### config.mk
export PLATFORM = asap7
export DESIGN_NAME = eu_operand_fetcher_flat
export DESIGN_NICKNAME = d
export VERILOG_FILES = /design/src/rtl/eu_operand_fetcher_pkg.sv /design/src/rtl/eu_operand_fetcher_if.sv /design/src/rtl/eu_operand_fetcher_port.sv /design/src/rtl/eu_operand_fetcher.sv /design/src/flat_wrapper.sv
export SDC_FILE = /design/constraint.sdc
export NUM_CORES = 1
export LEC_CHECK = 0
export ABC_AREA = 1
export BUFFER_PORTS_ARGS = -buffer_cell BUFx2_ASAP7_75t_R
export CELL_PAD_IN_SITES_DETAIL_PLACEMENT = 1
export CELL_PAD_IN_SITES_GLOBAL_PLACEMENT = 2
export CORE_UTILIZATION = 28
export CORNER = BC
export CTS_CLUSTER_DIAMETER = 20
export CTS_CLUSTER_SIZE = 20
export DETAILED_ROUTE_END_ITERATION = 10
export PLACE_DENSITY = 0.83
export SETUP_SLACK_MARGIN = 2.0
export SLEW_MARGIN = 5
export SYNTH_ARGS = -nofsm -noshare
export SYNTH_HDL_FRONTEND = slang
export SYNTH_SLANG_ARGS = --single-unit
### constraint.sdc
# times in ps, capacitances in fF
create_clock -name clk -period 180 [get_ports clk]
set_input_delay 36 -clock clk [delete_from_list [all_inputs] [get_ports clk]]
set_output_delay 36 -clock clk [all_outputs]
set_load 5 [all_outputs]
### src/rtl/eu_operand_fetcher_pkg.sv
// Shared exec-unit datatypes plus the operand fetcher's state and latched-instruction types.
package eu_operand_fetcher_pkg;
    localparam int ADDR_W        = 6;
    localparam int DATA_W        = 16;
    localparam int OPFETCH_OPC_W = 4;

    typedef logic [ADDR_W-1:0] type_alu_local_addr;
    typedef logic [DATA_W-1:0] type_exec_unit_data;

    typedef enum logic [1:0] {IDLE, FETCH, EXEC, WB} type_opfetch_state;

    typedef struct packed {
        type_alu_local_addr         op0_addr;
        type_alu_local_addr         op1_addr;
        type_alu_local_addr         dst_addr;
        logic [OPFETCH_OPC_W-1:0]   opcode;
    } type_opfetch_instr;
endpackage

### src/rtl/eu_operand_fetcher_if.sv
// Y-buffer operand read / result store bundle; master is the fetcher, slave is the y-buffer.
interface eu_operand_fetcher_if;
    import eu_operand_fetcher_pkg::*;

    type_alu_local_addr op0_req_addr_o;
    type_alu_local_addr op1_req_addr_o;
    logic               op0_req_addr_valid_o;
    logic               op1_req_addr_valid_o;
    type_exec_unit_data op0_data_i;
    type_exec_unit_data op1_data_i;
    logic               op0_data_success_i;
    logic               op1_data_success_i;
    type_alu_local_addr result_addr_o;
    type_exec_unit_data result_data_o;
    logic               result_valid_o;
    logic               result_success_i;

    modport master (
        output op0_req_addr_o, op1_req_addr_o, op0_req_addr_valid_o, op1_req_addr_valid_o,
        output result_addr_o, result_data_o, result_valid_o,
        input  op0_data_i, op1_data_i, op0_data_success_i, op1_data_success_i,
        input  result_success_i
    );

    modport slave (
        input  op0_req_addr_o, op1_req_addr_o, op0_req_addr_valid_o, op1_req_addr_valid_o,
        input  result_addr_o, result_data_o, result_valid_o,
        output op0_data_i, op1_data_i, op0_data_success_i, op1_data_success_i,
        output result_success_i
    );
endinterface

### src/rtl/eu_operand_fetcher_port.sv
// One operand read channel: pending flag, registered request for the 1-cycle response, data latch.
module eu_operand_port
    import eu_operand_fetcher_pkg::*;
(
    input  logic               clk,
    input  logic               reset_n,
    input  logic               start,
    input  logic               fetching,
    input  type_exec_unit_data data_i,
    input  logic               success_i,
    output logic               req_valid_o,
    output logic               pend_o,
    output logic               hit_o,
    output type_exec_unit_data data_o
);
    logic               pend_q;
    logic               req_q;
    type_exec_unit_data data_q;

    // A success only counts when it answers last cycle's request; the
    // answered cycle itself already drops the request so it is not re-issued.
    assign hit_o       = fetching & pend_q & req_q & success_i;
    assign req_valid_o = fetching & pend_q & ~(req_q & success_i);
    assign pend_o      = pend_q;
    assign data_o      = data_q;

    always_ff @(posedge clk) begin
        if (!reset_n) begin
            pend_q <= 1'b0;
            req_q  <= 1'b0;
            data_q <= '0;
        end else begin
            req_q <= req_valid_o;
            if (start) begin
                pend_q <= 1'b1;
                req_q  <= 1'b0;
            end else if (hit_o) begin
                pend_q <= 1'b0;
                data_q <= data_i;
            end
        end
    end
endmodule

### src/rtl/eu_operand_fetcher.sv
// Exec-unit operand fetcher: reads two operands from the y-buffer, hands them to the ALU, stores the result.
module eu_operand_fetcher
    import eu_operand_fetcher_pkg::*;
#(
    parameter int OPC_W       = 4,
    parameter int RETRY_W     = 4,
    parameter int MAX_RETRIES = 8
) (
    input  logic               clk,
    input  logic               reset_n,
    input  logic               instr_valid_i,
    output logic               instr_ready_o,
    input  type_alu_local_addr instr_op0_addr_i,
    input  type_alu_local_addr instr_op1_addr_i,
    input  type_alu_local_addr instr_dst_addr_i,
    input  logic [OPC_W-1:0]   instr_opcode_i,
    output logic               alu_valid_o,
    output logic [OPC_W-1:0]   alu_opcode_o,
    output type_exec_unit_data alu_a_o,
    output type_exec_unit_data alu_b_o,
    input  type_exec_unit_data alu_result_i,
    input  logic               alu_result_valid_i,
    output logic               fetch_timeout_o,
    output logic               busy_o,
    eu_operand_fetcher_if.master ybuf
);
    type_opfetch_state  state_q;
    type_opfetch_instr  instr_q;
    type_exec_unit_data result_q;
    logic [RETRY_W-1:0] retry_q;
    logic               timeout_q;

    logic start, fetching, fetch_done;
    logic pend0, pend1, hit0, hit1;

    assign start    = (state_q == IDLE) & instr_valid_i;
    assign fetching = (state_q == FETCH);

    eu_operand_port u_port0 (
        .clk(clk), .reset_n(reset_n), .start(start), .fetching(fetching),
        .data_i(ybuf.op0_data_i), .success_i(ybuf.op0_data_success_i),
        .req_valid_o(ybuf.op0_req_addr_valid_o), .pend_o(pend0), .hit_o(hit0), .data_o(alu_a_o)
    );

    eu_operand_port u_port1 (
        .clk(clk), .reset_n(reset_n), .start(start), .fetching(fetching),
        .data_i(ybuf.op1_data_i), .success_i(ybuf.op1_data_success_i),
        .req_valid_o(ybuf.op1_req_addr_valid_o), .pend_o(pend1), .hit_o(hit1), .data_o(alu_b_o)
    );

    // Both operands settled this cycle, whether earlier or right now.
    assign fetch_done = fetching & (~pend0 | hit0) & (~pend1 | hit1);

    always_ff @(posedge clk) begin
        if (!reset_n) begin
            state_q   <= IDLE;
            instr_q   <= '0;
            result_q  <= '0;
            retry_q   <= '0;
            timeout_q <= 1'b0;
        end else begin
            timeout_q <= 1'b0;
            case (state_q)
                IDLE: begin
                    if (instr_valid_i) begin
                        instr_q <= '{op0_addr: instr_op0_addr_i, op1_addr: instr_op1_addr_i,
                                     dst_addr: instr_dst_addr_i, opcode: instr_opcode_i};
                        retry_q <= '0;
                        state_q <= FETCH;
                    end
                end
                FETCH: begin
                    if (fetch_done) begin
                        state_q <= EXEC;
                    end else if (retry_q == RETRY_W'(MAX_RETRIES - 1)) begin
                        // Timeout is only reported; the fetch keeps retrying.
                        timeout_q <= 1'b1;
                        retry_q   <= '0;
                    end else begin
                        retry_q <= retry_q + 1'b1;
                    end
                end
                EXEC: begin
                    if (alu_result_valid_i) begin
                        result_q <= alu_result_i;
                        state_q  <= WB;
                    end
                end
                WB: begin
                    if (ybuf.result_success_i) state_q <= IDLE;
                end
                default: state_q <= IDLE;
            endcase
        end
    end

    assign instr_ready_o       = (state_q == IDLE);
    assign busy_o              = (state_q != IDLE);
    assign alu_valid_o         = (state_q == EXEC);
    assign alu_opcode_o        = instr_q.opcode;
    assign fetch_timeout_o     = timeout_q;
    assign ybuf.op0_req_addr_o = instr_q.op0_addr;
    assign ybuf.op1_req_addr_o = instr_q.op1_addr;
    assign ybuf.result_valid_o = (state_q == WB);
    assign ybuf.result_addr_o  = instr_q.dst_addr;
    assign ybuf.result_data_o  = result_q;
endmodule

### src/flat_wrapper.sv
// flat-port wrapper written by rule: the top's interface ports become plain ports
module eu_operand_fetcher_flat import eu_operand_fetcher_pkg::*;
#(
    parameter int OPC_W       = 4,
    parameter int RETRY_W     = 4,
    parameter int MAX_RETRIES = 8
)
  (clk, reset_n, instr_valid_i, instr_ready_o, instr_op0_addr_i, instr_op1_addr_i, instr_dst_addr_i, instr_opcode_i, alu_valid_o, alu_opcode_o, alu_a_o, alu_b_o, alu_result_i, alu_result_valid_i, fetch_timeout_o, busy_o, ybuf_op0_req_addr_o, ybuf_op1_req_addr_o, ybuf_op0_req_addr_valid_o, ybuf_op1_req_addr_valid_o, ybuf_result_addr_o, ybuf_result_data_o, ybuf_result_valid_o, ybuf_op0_data_i, ybuf_op1_data_i, ybuf_op0_data_success_i, ybuf_op1_data_success_i, ybuf_result_success_i);
  eu_operand_fetcher_if ybuf_i ();
  input  logic clk;
  input  logic reset_n;
  input  logic instr_valid_i;
  output logic instr_ready_o;
  input  type_alu_local_addr instr_op0_addr_i;
  input  type_alu_local_addr instr_op1_addr_i;
  input  type_alu_local_addr instr_dst_addr_i;
  input  logic [OPC_W-1:0] instr_opcode_i;
  output logic alu_valid_o;
  output logic [OPC_W-1:0] alu_opcode_o;
  output type_exec_unit_data alu_a_o;
  output type_exec_unit_data alu_b_o;
  input  type_exec_unit_data alu_result_i;
  input  logic alu_result_valid_i;
  output logic fetch_timeout_o;
  output logic busy_o;
  output wire logic [$bits(ybuf_i.op0_req_addr_o)-1:0] ybuf_op0_req_addr_o;
  output wire logic [$bits(ybuf_i.op1_req_addr_o)-1:0] ybuf_op1_req_addr_o;
  output wire logic [$bits(ybuf_i.op0_req_addr_valid_o)-1:0] ybuf_op0_req_addr_valid_o;
  output wire logic [$bits(ybuf_i.op1_req_addr_valid_o)-1:0] ybuf_op1_req_addr_valid_o;
  output wire logic [$bits(ybuf_i.result_addr_o)-1:0] ybuf_result_addr_o;
  output wire logic [$bits(ybuf_i.result_data_o)-1:0] ybuf_result_data_o;
  output wire logic [$bits(ybuf_i.result_valid_o)-1:0] ybuf_result_valid_o;
  input wire logic [$bits(ybuf_i.op0_data_i)-1:0] ybuf_op0_data_i;
  input wire logic [$bits(ybuf_i.op1_data_i)-1:0] ybuf_op1_data_i;
  input wire logic [$bits(ybuf_i.op0_data_success_i)-1:0] ybuf_op0_data_success_i;
  input wire logic [$bits(ybuf_i.op1_data_success_i)-1:0] ybuf_op1_data_success_i;
  input wire logic [$bits(ybuf_i.result_success_i)-1:0] ybuf_result_success_i;
  assign ybuf_op0_req_addr_o = ybuf_i.op0_req_addr_o;
  assign ybuf_op1_req_addr_o = ybuf_i.op1_req_addr_o;
  assign ybuf_op0_req_addr_valid_o = ybuf_i.op0_req_addr_valid_o;
  assign ybuf_op1_req_addr_valid_o = ybuf_i.op1_req_addr_valid_o;
  assign ybuf_result_addr_o = ybuf_i.result_addr_o;
  assign ybuf_result_data_o = ybuf_i.result_data_o;
  assign ybuf_result_valid_o = ybuf_i.result_valid_o;
  assign ybuf_i.op0_data_i = ybuf_op0_data_i;
  assign ybuf_i.op1_data_i = ybuf_op1_data_i;
  assign ybuf_i.op0_data_success_i = ybuf_op0_data_success_i;
  assign ybuf_i.op1_data_success_i = ybuf_op1_data_success_i;
  assign ybuf_i.result_success_i = ybuf_result_success_i;
  eu_operand_fetcher #(.OPC_W(OPC_W), .RETRY_W(RETRY_W), .MAX_RETRIES(MAX_RETRIES)) u_core (.clk(clk), .reset_n(reset_n), .instr_valid_i(instr_valid_i), .instr_ready_o(instr_ready_o), .instr_op0_addr_i(instr_op0_addr_i), .instr_op1_addr_i(instr_op1_addr_i), .instr_dst_addr_i(instr_dst_addr_i), .instr_opcode_i(instr_opcode_i), .alu_valid_o(alu_valid_o), .alu_opcode_o(alu_opcode_o), .alu_a_o(alu_a_o), .alu_b_o(alu_b_o), .alu_result_i(alu_result_i), .alu_result_valid_i(alu_result_valid_i), .fetch_timeout_o(fetch_timeout_o), .busy_o(busy_o), .ybuf(ybuf_i));
endmodule
# ---- Yosys cells after proc, flatten, opt, wreduce, memory -nomap -nowiden
# Cells that the tools add are included.
dict set report op_classes {
  addsub 1
  multipliers 0
  n_div 0
  n_lt_le_gt_ge 0
  eq_ne 9
  n_shift 0
  mux 14
  bitwise_logic 22
  n_reduce_logical 13
}
# cell n
set op_table {}
lappend op_table {{$and A1 B1 Y1} 13}
lappend op_table {{$mux W4} 3}
lappend op_table {{$mux W2} 4}
lappend op_table {{$pmux W2 S4} 1}
lappend op_table {{$pmux W4 S2} 1}
lappend op_table {{$reduce_and A2 Y1} 4}
lappend op_table {{$reduce_bool A2 Y1} 4}
lappend op_table {{$not A1 Y1} 7}
lappend op_table {{$ne A2 B2 Y1 const B} 3}
lappend op_table {{$mux W1} 5}
lappend op_table {{$add A4 B1 Y4 const B} 1}
lappend op_table {{$eq A2 B2 Y1 const B} 2}
lappend op_table {{$eq A4 B3 Y1 const B} 1}
lappend op_table {{$ne A2 B1 Y1 const B} 2}
lappend op_table {{$reduce_and A4 Y1} 1}
lappend op_table {{$reduce_and A3 Y1} 1}
lappend op_table {{$reduce_or A3 Y1} 1}
lappend op_table {{$eq A2 B1 Y1 const B} 1}
lappend op_table {{$logic_not A2 Y1} 1}
lappend op_table {{$or A1 B1 Y1} 2}
lappend op_table {{$reduce_or A2 Y1} 1}
dict set report totals {
  reg_bits 81
  latchBits 0
  mem_bits_rw 0
  rom_bits 0
  inputBits 77
  out_inout_bits 77
  elab_cells 73
  memories 0
}

# ---- Logic depth before layout (Yosys ltp)
# Gate-level depths: netlist of run 1.
dict set report logic_depth {
  word_depth 9
  mapped_depth 7
  ltp_nobuf 7
}

# ---- Hierarchy
# From an unflattened synthesis of run 1, not the netlist that was laid out.
dict set report hier_totals {
  hier_cells 445
  hier_area_um2 60.084
}
# mod instances cells_each area_per_inst_um2 seq_area_each_um2
set modules_own_cells {}
lappend modules_own_cells {eu_operand_fetcher 1 237 30.633 13.122}
lappend modules_own_cells {eu_operand_port 2 104 14.726 5.249}

# ---- Worst setup path before layout of run 1
# Ideal clock, no wire load.
dict set report synth_path {
  path_kind {register -> register}
  start {register u_core.state_q[0]}
  end {register u_core.u_port0.data_q[11] (netlist: u_core.u_port0.data_o[11])}
  setup_time_ps 15.0
  t_arrival_ps 165.3
  required_time_ps 165.0
  path_slack_ps -0.3
  path_stages_with_launch 8
  path_buffers 2
  synth_period_minus_slack_ps 180.3
  path_cell_list {DFFHQNx1 INVx6 NAND2x2 OR3x1 BUFx6f BUFx6f AOI21x1 OA21x2}
}
dict set report synth_between {
  elab_chain_len 5
  elab_cells_between_ends 8
  classes_between {eq/ne (1); bitwise (5); reduce/logical (2)}
}
# element line
set synth_rtl {}
lappend synth_rtl {{from (decl)} eu_operand_fetcher.sv:27} ;# type_opfetch_state state_q;
lappend synth_rtl {{from (signal assigned)} eu_operand_fetcher.sv:56} ;# state_q <= IDLE;
lappend synth_rtl {{from (signal assigned)} eu_operand_fetcher.sv:69} ;# state_q <= FETCH;
lappend synth_rtl {{from (signal assigned)} eu_operand_fetcher.sv:74} ;# state_q <= EXEC;
lappend synth_rtl {{$eq A2 B1 Y1} eu_operand_fetcher.sv:37} ;# assign fetching = (state_q == FETCH);
lappend synth_rtl {{$and A1 B1 Y1 (3 in series)} eu_operand_fetcher_port.sv:22} ;# assign hit_o = fetching & pend_q & req_q & success_i;
lappend synth_rtl {{$reduce_and A2 Y1 (no line) (*)} -}
lappend synth_rtl {{to (signal assigned)} eu_operand_fetcher_port.sv:39} ;# data_q <= data_i;
lappend synth_rtl {{to (decl)} eu_operand_fetcher_port.sv:18} ;# type_exec_unit_data data_q;
# Every way passes the cells marked *; elsewhere a longest branch is shown, timed or not.
# A chain may end at the register's enable or synchronous reset.

# ---- Final worst setup path of run 1
dict set report layout_path {
  start {register u_core.state_q[0]}
  end {output ybuf_op0_req_addr_valid_o}
}
dict set report layout_between {
  elab_chain_len 3
}
# element line
set layout_rtl {}
lappend layout_rtl {{$eq A2 B1 Y1} eu_operand_fetcher.sv:37}
lappend layout_rtl {{$and A1 B1 Y1 (2 in series)} eu_operand_fetcher_port.sv:23} ;# assign req_valid_o = fetching & pend_q & ~(req_q & success_i);
lappend layout_rtl {{to (decl)} flat_wrapper.sv:28} ;# output wire logic [$bits(ybuf_i.op0_req_addr_valid_o)-1:0] ybuf_op0_req_addr_valid_o;
# No other way between the ends.

==> qor_table.md, run 1 <==
| Result | This run | Unit |
|---|---|---|
| Worst slew margin | 0.836 | - |
| Fraction of final layout cells with drive strength greater than 1 | 0.584 | - |
| Setup repair after global routing missed its margin | true | - |
| Rows | 49 | - |
| Post-Route WL | 1360 | µm |
| H-tree levels | 3 | - |
| CP Capture Type | output pin | - |
| Final core occ | 0.402 | - |
| Y dimension of the die | 15.5 | µm |
| Final global-route overflow total | 0 | - |
| Post-synthesis compound-gate area fraction | 0.293 | - |
| Maximum number of pins on one net before global-route repair | 46 | - |
| Worst-case setup margin in the final layout | -13.7 | ps |
| Xor/xnor share of the synthesized area | 0.00313 | - |
| Type of the setup path with the least slack | reg2out | - |
| DP Wirelength | 962 | µm |
| Weighted congestion at the end of routability-driven global placement | 0.561 | - |
| Drt pass-1 iters | 3 | - |
| Final Hold Viols | 0 | - |
| Final cycle utilization of the critical path | 1.08 | - |
| Detailed-route wire length per cell | 1.92 | µm |
| Vias after detailed routing | 4024 | - |
| Number of warnings printed during yosys synthesis | 1 | - |
| TritonCTS Sinks | 81 | - |
| Synthesized-area fraction occupied by and/or/nand/nor cells | 0.104 | - |
| Wire length of the first global-routing pass | 1970 | µm |
| DRC viols | 0 | - |
| Worst-case register-to-register setup slack | -9 | ps |
| Most frequent standard cell in the layout excluding fill and tap cells | BUFx2 | - |
| Post-synthesis instance area | 51.2 | µm² |
| Io pins | 154 | - |
| Layout net count | 684 | - |
| Critical path launch point type | flip-flop | - |
| Worst r2r path cells | 7 | - |
| Achievable frequency | 5.16 | GHz |
| Peak supply drop | 5860 | µV |
| Violations in the final reports | setup timing | - |
| Number of diodes | 0 | - |
| CTS tree | done | - |
| Clock latency at the later pin of the worst-skew pair | 47 | ps |
| Maxcap violations | 0 | - |
| Root Buffer Master | BUFx4 | - |
| IO buf count | 153 | - |
| Static leakage | 46.6 | nW |
| Outcome | complete, but fails checks | - |
| CTS clock-pin slew for the worst setup and hold paths | 18 | ps |
| Fin. max-slew vios | 0 | - |
| Avg Cell Area, Syn | 0.132 | µm² |
| Total nets after synthesis | 465 | - |
| Ys async rst share | 0 | - |
| Worst-margin pin slew | 52.5 | ps |
| Commonest cells after routing, fill and taps aside | BUFx2, INVx1, DFFHQNx1 | - |
| Required time at the endpoint of the critical path | 144 | ps |
| Reg-to-reg startpoint | u_core.state_q[0]$_SDFFE_PN0P_ | - |
| Die width | 15.5 | µm |
| Num CTS Buffers | 9 | - |
| FF-to-FF End | u_core.u_port0.data_o[13]$_SDFFE_PN0P_ | - |
| Combined global-route utilization of all metal layers | 0.0639 | - |
| Antenna-violating nets left | 0 | - |
| Critical Path AT | 158 | ps |
| Post-place instance area | 63.6 | µm² |
| Maximum buffer depth of the clock tree | 2 | - |
| Power density normalized to cell area | 26100 | nW/µm² |
| Synthesized-area fraction occupied by adder cells | 0 | - |
| Number of instances in the synthesized netlist | 388 | - |
| Hold Path Depth | 2 | - |
| Ratio of routed vias to standard cells | 5.70 | - |
| Effective utilization at floorplan | 0.288 | - |
| Type of the most critical hold path | in2reg | - |
| Total area of sequential cells | 23.6 | µm² |
| Portion of the post-synthesis area used by sequential elements | 0.461 | - |
| Layout Skew | 3.41 | ps |
| Number of distinct library cells after synthesis | 25 | - |
| Area occupied by multi-input gates | 20.7 | µm² |
| Layout overhead on the synthesized area | 39.6 | % |
| Dominant register cell in the synthesized netlist | DFFHQNx1 | - |
| Hold wc startpoint | ybuf_op0_data_i[13] | - |
| Largest fanout on the critical path | 3 | - |
| Total non-filler cell area in the finished layout | 71.5 | µm² |
| Area of the core region | 178 | µm² |
| Shortest clock period the worst path allows after layout | 194 | ps |
| Register bit total from synthesis | 81 | - |
| Final setup violation count | 36 | - |
| Fill cell count | 1143 | - |
| Number of DRC markers after the initial detailed-route iteration | 78 | - |
| Die area | 241 | µm² |
| Vias in the first global route | 3903 | - |
| Dominant combinational cell family by area after synthesis | compound AO/OA/AOI/OAI gates | - |
| Launching instance or port of the critical path | u_core.state_q[0]$_SDFFE_PN0P_ | - |
| Endpoint with the worst hold slack | u_core.u_port0.data_o[13]$_SDFFE_PN0P_ | - |
-- registers in the layout (all words and copies together) (netlist names), 2 cells and up --
name                        count
u_core.u_port1.data_o          16
u_core.ybuf.op1_req_addr_o      6
u_core.ybuf.result_data_o      16
u_core.retry_q                  4
u_core.alu_opcode_o             4
u_core.ybuf.op0_req_addr_o      6
u_core.u_port0.data_o          16
u_core.ybuf.result_addr_o       6
u_core.state_q                  2
-- worst max-delay path by stage --
stage,to,slack (ps)
floorplan,u_core.u_port0.data_o[11]$_SDFFE_PN0P_,5
global placement,u_core.ybuf.op0_req_addr_o[5]$_SDFFE_PN0P_,6
detailed placement,u_core.ybuf.result_addr_o[3]$_SDFFE_PN0P_,5
CTS,ybuf_op0_req_addr_valid_o,-15
global route,ybuf_op0_req_addr_valid_o,-21
finish,ybuf_op0_req_addr_valid_o,-14
-- metrics by stage --
| step | TNS (ps) | setup WS (ps) | hold slack, ps | power [W] | cells |
|---|---|---|---|---|---|
| global placement | 0 | 6.05 | 36.9 | 0.00135 | 626 |
| floorplan | 0 | 5.39 | 35.3 | 0.00123 | 388 |
| global route | -370 | -20.6 | 0.0605 | 0.00192 | 706 |
| finish | -160 | -13.7 | 3.62 | 0.00187 | 706 |
| detailed placement | 0 | 4.78 | 37.7 | 0.00136 | 626 |
| CTS | -56.0 | -14.8 | 0.224 | 0.00182 | 649 |
-- what timing repair did --
| action | CTS | global route |
|---|---|---|
| setup endpoints to repair | 6 | 73 |
| setup buffers | 9 | 7 |
| hold endpoints to repair | 2 | 42 |
| gates cloned | 0 | 8 |
| pin swaps | 3 | 6 |
| resized for setup | 29 | 17 |
| hold buffers | 2 | 42 |
-- cells in the mapped netlist (2+ instances only) --
cell type / number / area, µm²
OA211x2: 16 / 1.87
OA21x2: 76 / 7.76
BUFx2: 10 / 0.729
AND2x2: 5 / 0.437
INVx1: 86 / 3.76
AO21x1: 4 / 0.350
NAND2x2: 3 / 0.437
NOR2x2: 2 / 0.292
NOR3x1: 3 / 0.481
AND3x1: 3 / 0.262
OR3x1: 2 / 0.175
BUFx12f: 5 / 1.31
DFFHQNx1: 81 / 23.6
OAI21x1: 4 / 0.467
BUFx6f: 5 / 0.729
AOI21x1: 39 / 4.55
NOR2x1: 11 / 0.962
BUFx3: 4 / 0.350
NAND2x1: 23 / 2.01
-- layout make-up --
cell class / instances / share of cell area
inverter: 89 / 0.0573
timing repair inverter: 1 / 0.000816
clock buffer: 12 / 0.0204
timing repair buffer: 231 / 0.262
sequential: 81 / 0.331
tap: 98 / 0.0400
multi-input combinational: 194 / 0.289
-- power breakdown --
part           switching [W]  internal [W]  total, W
Combinational       0.000339      0.000306  0.000645
Sequential         0.0000321      0.000771  0.000803
Clock               0.000219      0.000201  0.000421
-- kinds of logic (layout without fill, tap and decap cells) --
logic type | count (synthesis) | count (layout)
flip-flops | 81 | 81
AND/OR/NAND/NOR | 54 | 54
AO/OA/AOI/OAI | 139 | 139
buffers and inverters | 113 | 333
XOR/XNOR | 1 | 1
-- layer usage --
layer / routed length (µm) / vias up / GRT usage
M5: 54 / 0 / 0.0260
M4: 160 / 71 / 0.0446
M7: 0 / - / 0
M6: 0 / 0 / 0
M3: 601 / 235 / 0.111
M2: 542 / 2064 / 0.135
M1: - / 1654 / -
-- critical path: stages, from the launching register on --
cell and delay, ps:
DFFHQNx2 53, INVx6 9, NAND2x2 8, INVx3 9, AND2x4 15, BUFx6f 13
No activity file was read; power rests on OpenSTA's default activity.
==> inputs of run 2 (changes only) <==
- CTS_BUF_LIST: unset -> BUFx4_ASAP7_75t_R BUFx8_ASAP7_75t_R BUFx16f_ASAP7_75t_R
- GPL_TIMING_DRIVEN: unset -> 0
==> run 2 against run 1 <==
  * The run still ends with setup timing unresolved
  * First-iteration DRC count down 7.7%
  * Routed wire length rose by 4.3%
  * Critical path depth unchanged
  * Largest cell class unchanged
  * Flip-flop and latch count unchanged
  * Utilization is 2.1 points higher
  * Hold slack better by 2.0 ps
  * Via count increased by 4.0%
  * Critical endpoint is now ybuf_op1_req_addr_valid_o
==> qor_table.md, run 2 (synthesis results as in run 1) <==
| Result | This run | Unit |
|---|---|---|
| Achievable frequency | 5.12 | GHz |
| Antenna-violating nets left | 0 | - |
| Hold Path Depth | 2 | - |
| Count of buffering cells on the critical path with inverters included | 3 | - |
| Number of diodes | 0 | - |
| Fraction of final layout cells with drive strength greater than 1 | 0.603 | - |
| Area of the core region | 178 | µm² |
| Power density normalized to cell area | 25400 | nW/µm² |
| Slowest library cell on the worst path | DFFHQNx1 | - |
| Ratio of routed vias to standard cells | 5.65 | - |
| Fin. max-slew vios | 0 | - |
| CP Capture Type | output pin | - |
| Setup repair after global routing missed its margin | true | - |
| Stages on worst setup path | 5 | - |
| Type of the setup path with the least slack | reg2out | - |
| Global-route M4 utilization | 0.0403 | - |
| Maxcap violations | 0 | - |
| Maximum number of pins on one net before global-route repair | 14 | - |
| Layout net count | 714 | - |
| Cell seen most often among critical-path stages | BUFx6f | - |
| Final setup violation count | 44 | - |
| Type of the most critical hold path | in2reg | - |
| Total non-filler cell area in the finished layout | 75.2 | µm² |
| Vias after detailed routing | 4183 | - |
| Worst slew margin | 0.875 | - |
| Fill cell count | 1149 | - |
| Final Hold Viols | 0 | - |
| M3 Usage GRT | 0.125 | - |
| Total power | 0.00191 | W |
| M2 routing resource usage after global routing | 0.140 | - |
| Die area | 241 | µm² |
| DP Wirelength | 1010 | µm |
| Number of DRC markers after the initial detailed-route iteration | 72 | - |
| Num CTS Buffers | 9 | - |
| Maximum buffer depth of the clock tree | 2 | - |
| Violations in the final reports | setup timing | - |
| Weighted congestion at the end of routability-driven global placement | 0.551 | - |
| Worst-margin pin slew | 39.9 | ps |
| Clock latency at the later pin of the worst-skew pair | 47 | ps |
| Final global-route overflow total | 0 | - |
| GR peak layer | M2 | - |
| Peak supply drop | 5230 | µV |
| Critical Path AT | 159 | ps |
| Required time at the endpoint of the critical path | 144 | ps |
| TritonCTS Sinks | 81 | - |
| CTS clock-pin slew for the worst setup and hold paths | 21 | ps |
| Effective utilization at floorplan | 0.288 | - |
| Worst-case setup margin in the final layout | -15.3 | ps |
| Worst r2r path cells | 9 | - |
| Post-place instance area | 65.2 | µm² |
| Detailed-route wire length per cell | 1.91 | µm |
| Layout Skew | 2.91 | ps |
| Post-Route WL | 1420 | µm |
| Outcome | complete, but fails checks | - |
| CP cell instances | BUFx6f, NAND2x2, INVx2, AND2x4, BUFx6f | - |
| Largest fanout on the critical path | 7 | - |
| Static leakage | 51.9 | nW |
| DRC viols | 0 | - |
| Io pins | 154 | - |
| Die width | 15.5 | µm |
| Combined global-route utilization of all metal layers | 0.0676 | - |
| Most frequent standard cell in the layout excluding fill and tap cells | BUFx2 | - |
| Shortest clock period the worst path allows after layout | 195 | ps |
| Commonest cells after routing, fill and taps aside | BUFx2, INVx1, DFFHQNx1 | - |
| Root Buffer Master | BUFx4 | - |
| Top delay family on crit path | buffers and inverters | - |
| Rows | 49 | - |
| Y dimension of the die | 15.5 | µm |
| Final cycle utilization of the critical path | 1.08 | - |
| Hold WS | 5.67 | ps |
| H-tree levels | 3 | - |
| Wire length of the first global-routing pass | 2100 | µm |
| CTS tree | done | - |
| Delay of the slowest cell on the worst path | 40 | ps |
| Critical path launch point type | flip-flop | - |
| IO buf count | 152 | - |
| Layout overhead on the synthesized area | 46.9 | % |
| Drt pass-1 iters | 3 | - |
| Vias in the first global route | 4268 | - |
-- run 2: final timing paths --
path,start,end,slack (ps)
hold reg to reg,u_core.retry_q[3]$_SDFFE_PN0P_,u_core.retry_q[3]$_SDFFE_PN0P_,37
hold / removal,alu_result_i[12],u_core.ybuf.result_data_o[12]$_SDFFE_PN0P_,6
setup / recovery,u_core.state_q[1]$_SDFFE_PN0P_,ybuf_op1_req_addr_valid_o,-15
setup reg to reg,u_core.state_q[0]$_SDFFE_PN0P_,u_core.u_port1.data_o[11]$_SDFFE_PN0P_,-12
-- run 2: report_power, final --
part	switching [W]	internal [W]	leakage, nW
Clock	0.000246	0.000182	1.22
Sequential	0.0000297	0.000770	13.3
Combinational	0.000346	0.000336	37.4
-- run 2: cell type report --
class | instances | area, µm² | share of cell area
sequential | 81 | 23.6 | 0.314
multi-input combinational | 194 | 20.6 | 0.274
timing repair buffer | 238 | 18.8 | 0.250
inverter | 89 | 4.07 | 0.0541
buffer | 24 | 3.69 | 0.0490
tap | 98 | 2.86 | 0.0380
clock buffer | 11 | 1.27 | 0.0169
clock inverter | 5 | 0.350 | 0.00465
-- run 2: per-layer routing --
layer  wire length (µm)  vias to the layer above
M1                    -                     1718
M2                  555                     2157
M3                  637                      237
M4                  157                       71
M5                   67                        0
M6                    0                        0
M7                    0                        -
-- run 2: per-stage QoR --
step / setup slack (ps) / utilization / TNS [ps] / cells
after detailed placement: -6.89 / 0.366 / -165 / 638
after floorplan: 5.39 / - / 0 / 388
after global placement: -4.84 / 0.366 / -90.5 / 638
after global routing: -22.7 / 0.423 / -709 / 740
final: -15.3 / 0.423 / -404 / 740
after CTS: -17.2 / 0.399 / -125 / 701
-- run 2: repair_timing --
action / CTS / global route
setup buffers: 10 / 16
gates cloned: 0 / 7
hold endpoints to repair: 37 / 17
endpoints found under the setup margin: 34 / 72
pin swaps: 2 / 5
resized for setup: 27 / 36
hold buffers: 37 / 17
-- run 2: worst register-to-register path: stages (launching register included) --
cell,delay (ps)
DFFHQNx2,54
INVx6,10
NAND2x2,8
BUFx3,14
BUFx6f,13
OR3x1,23
BUFx6f,17
BUFx6f,18
AOI21x1,10
OA21x2,16
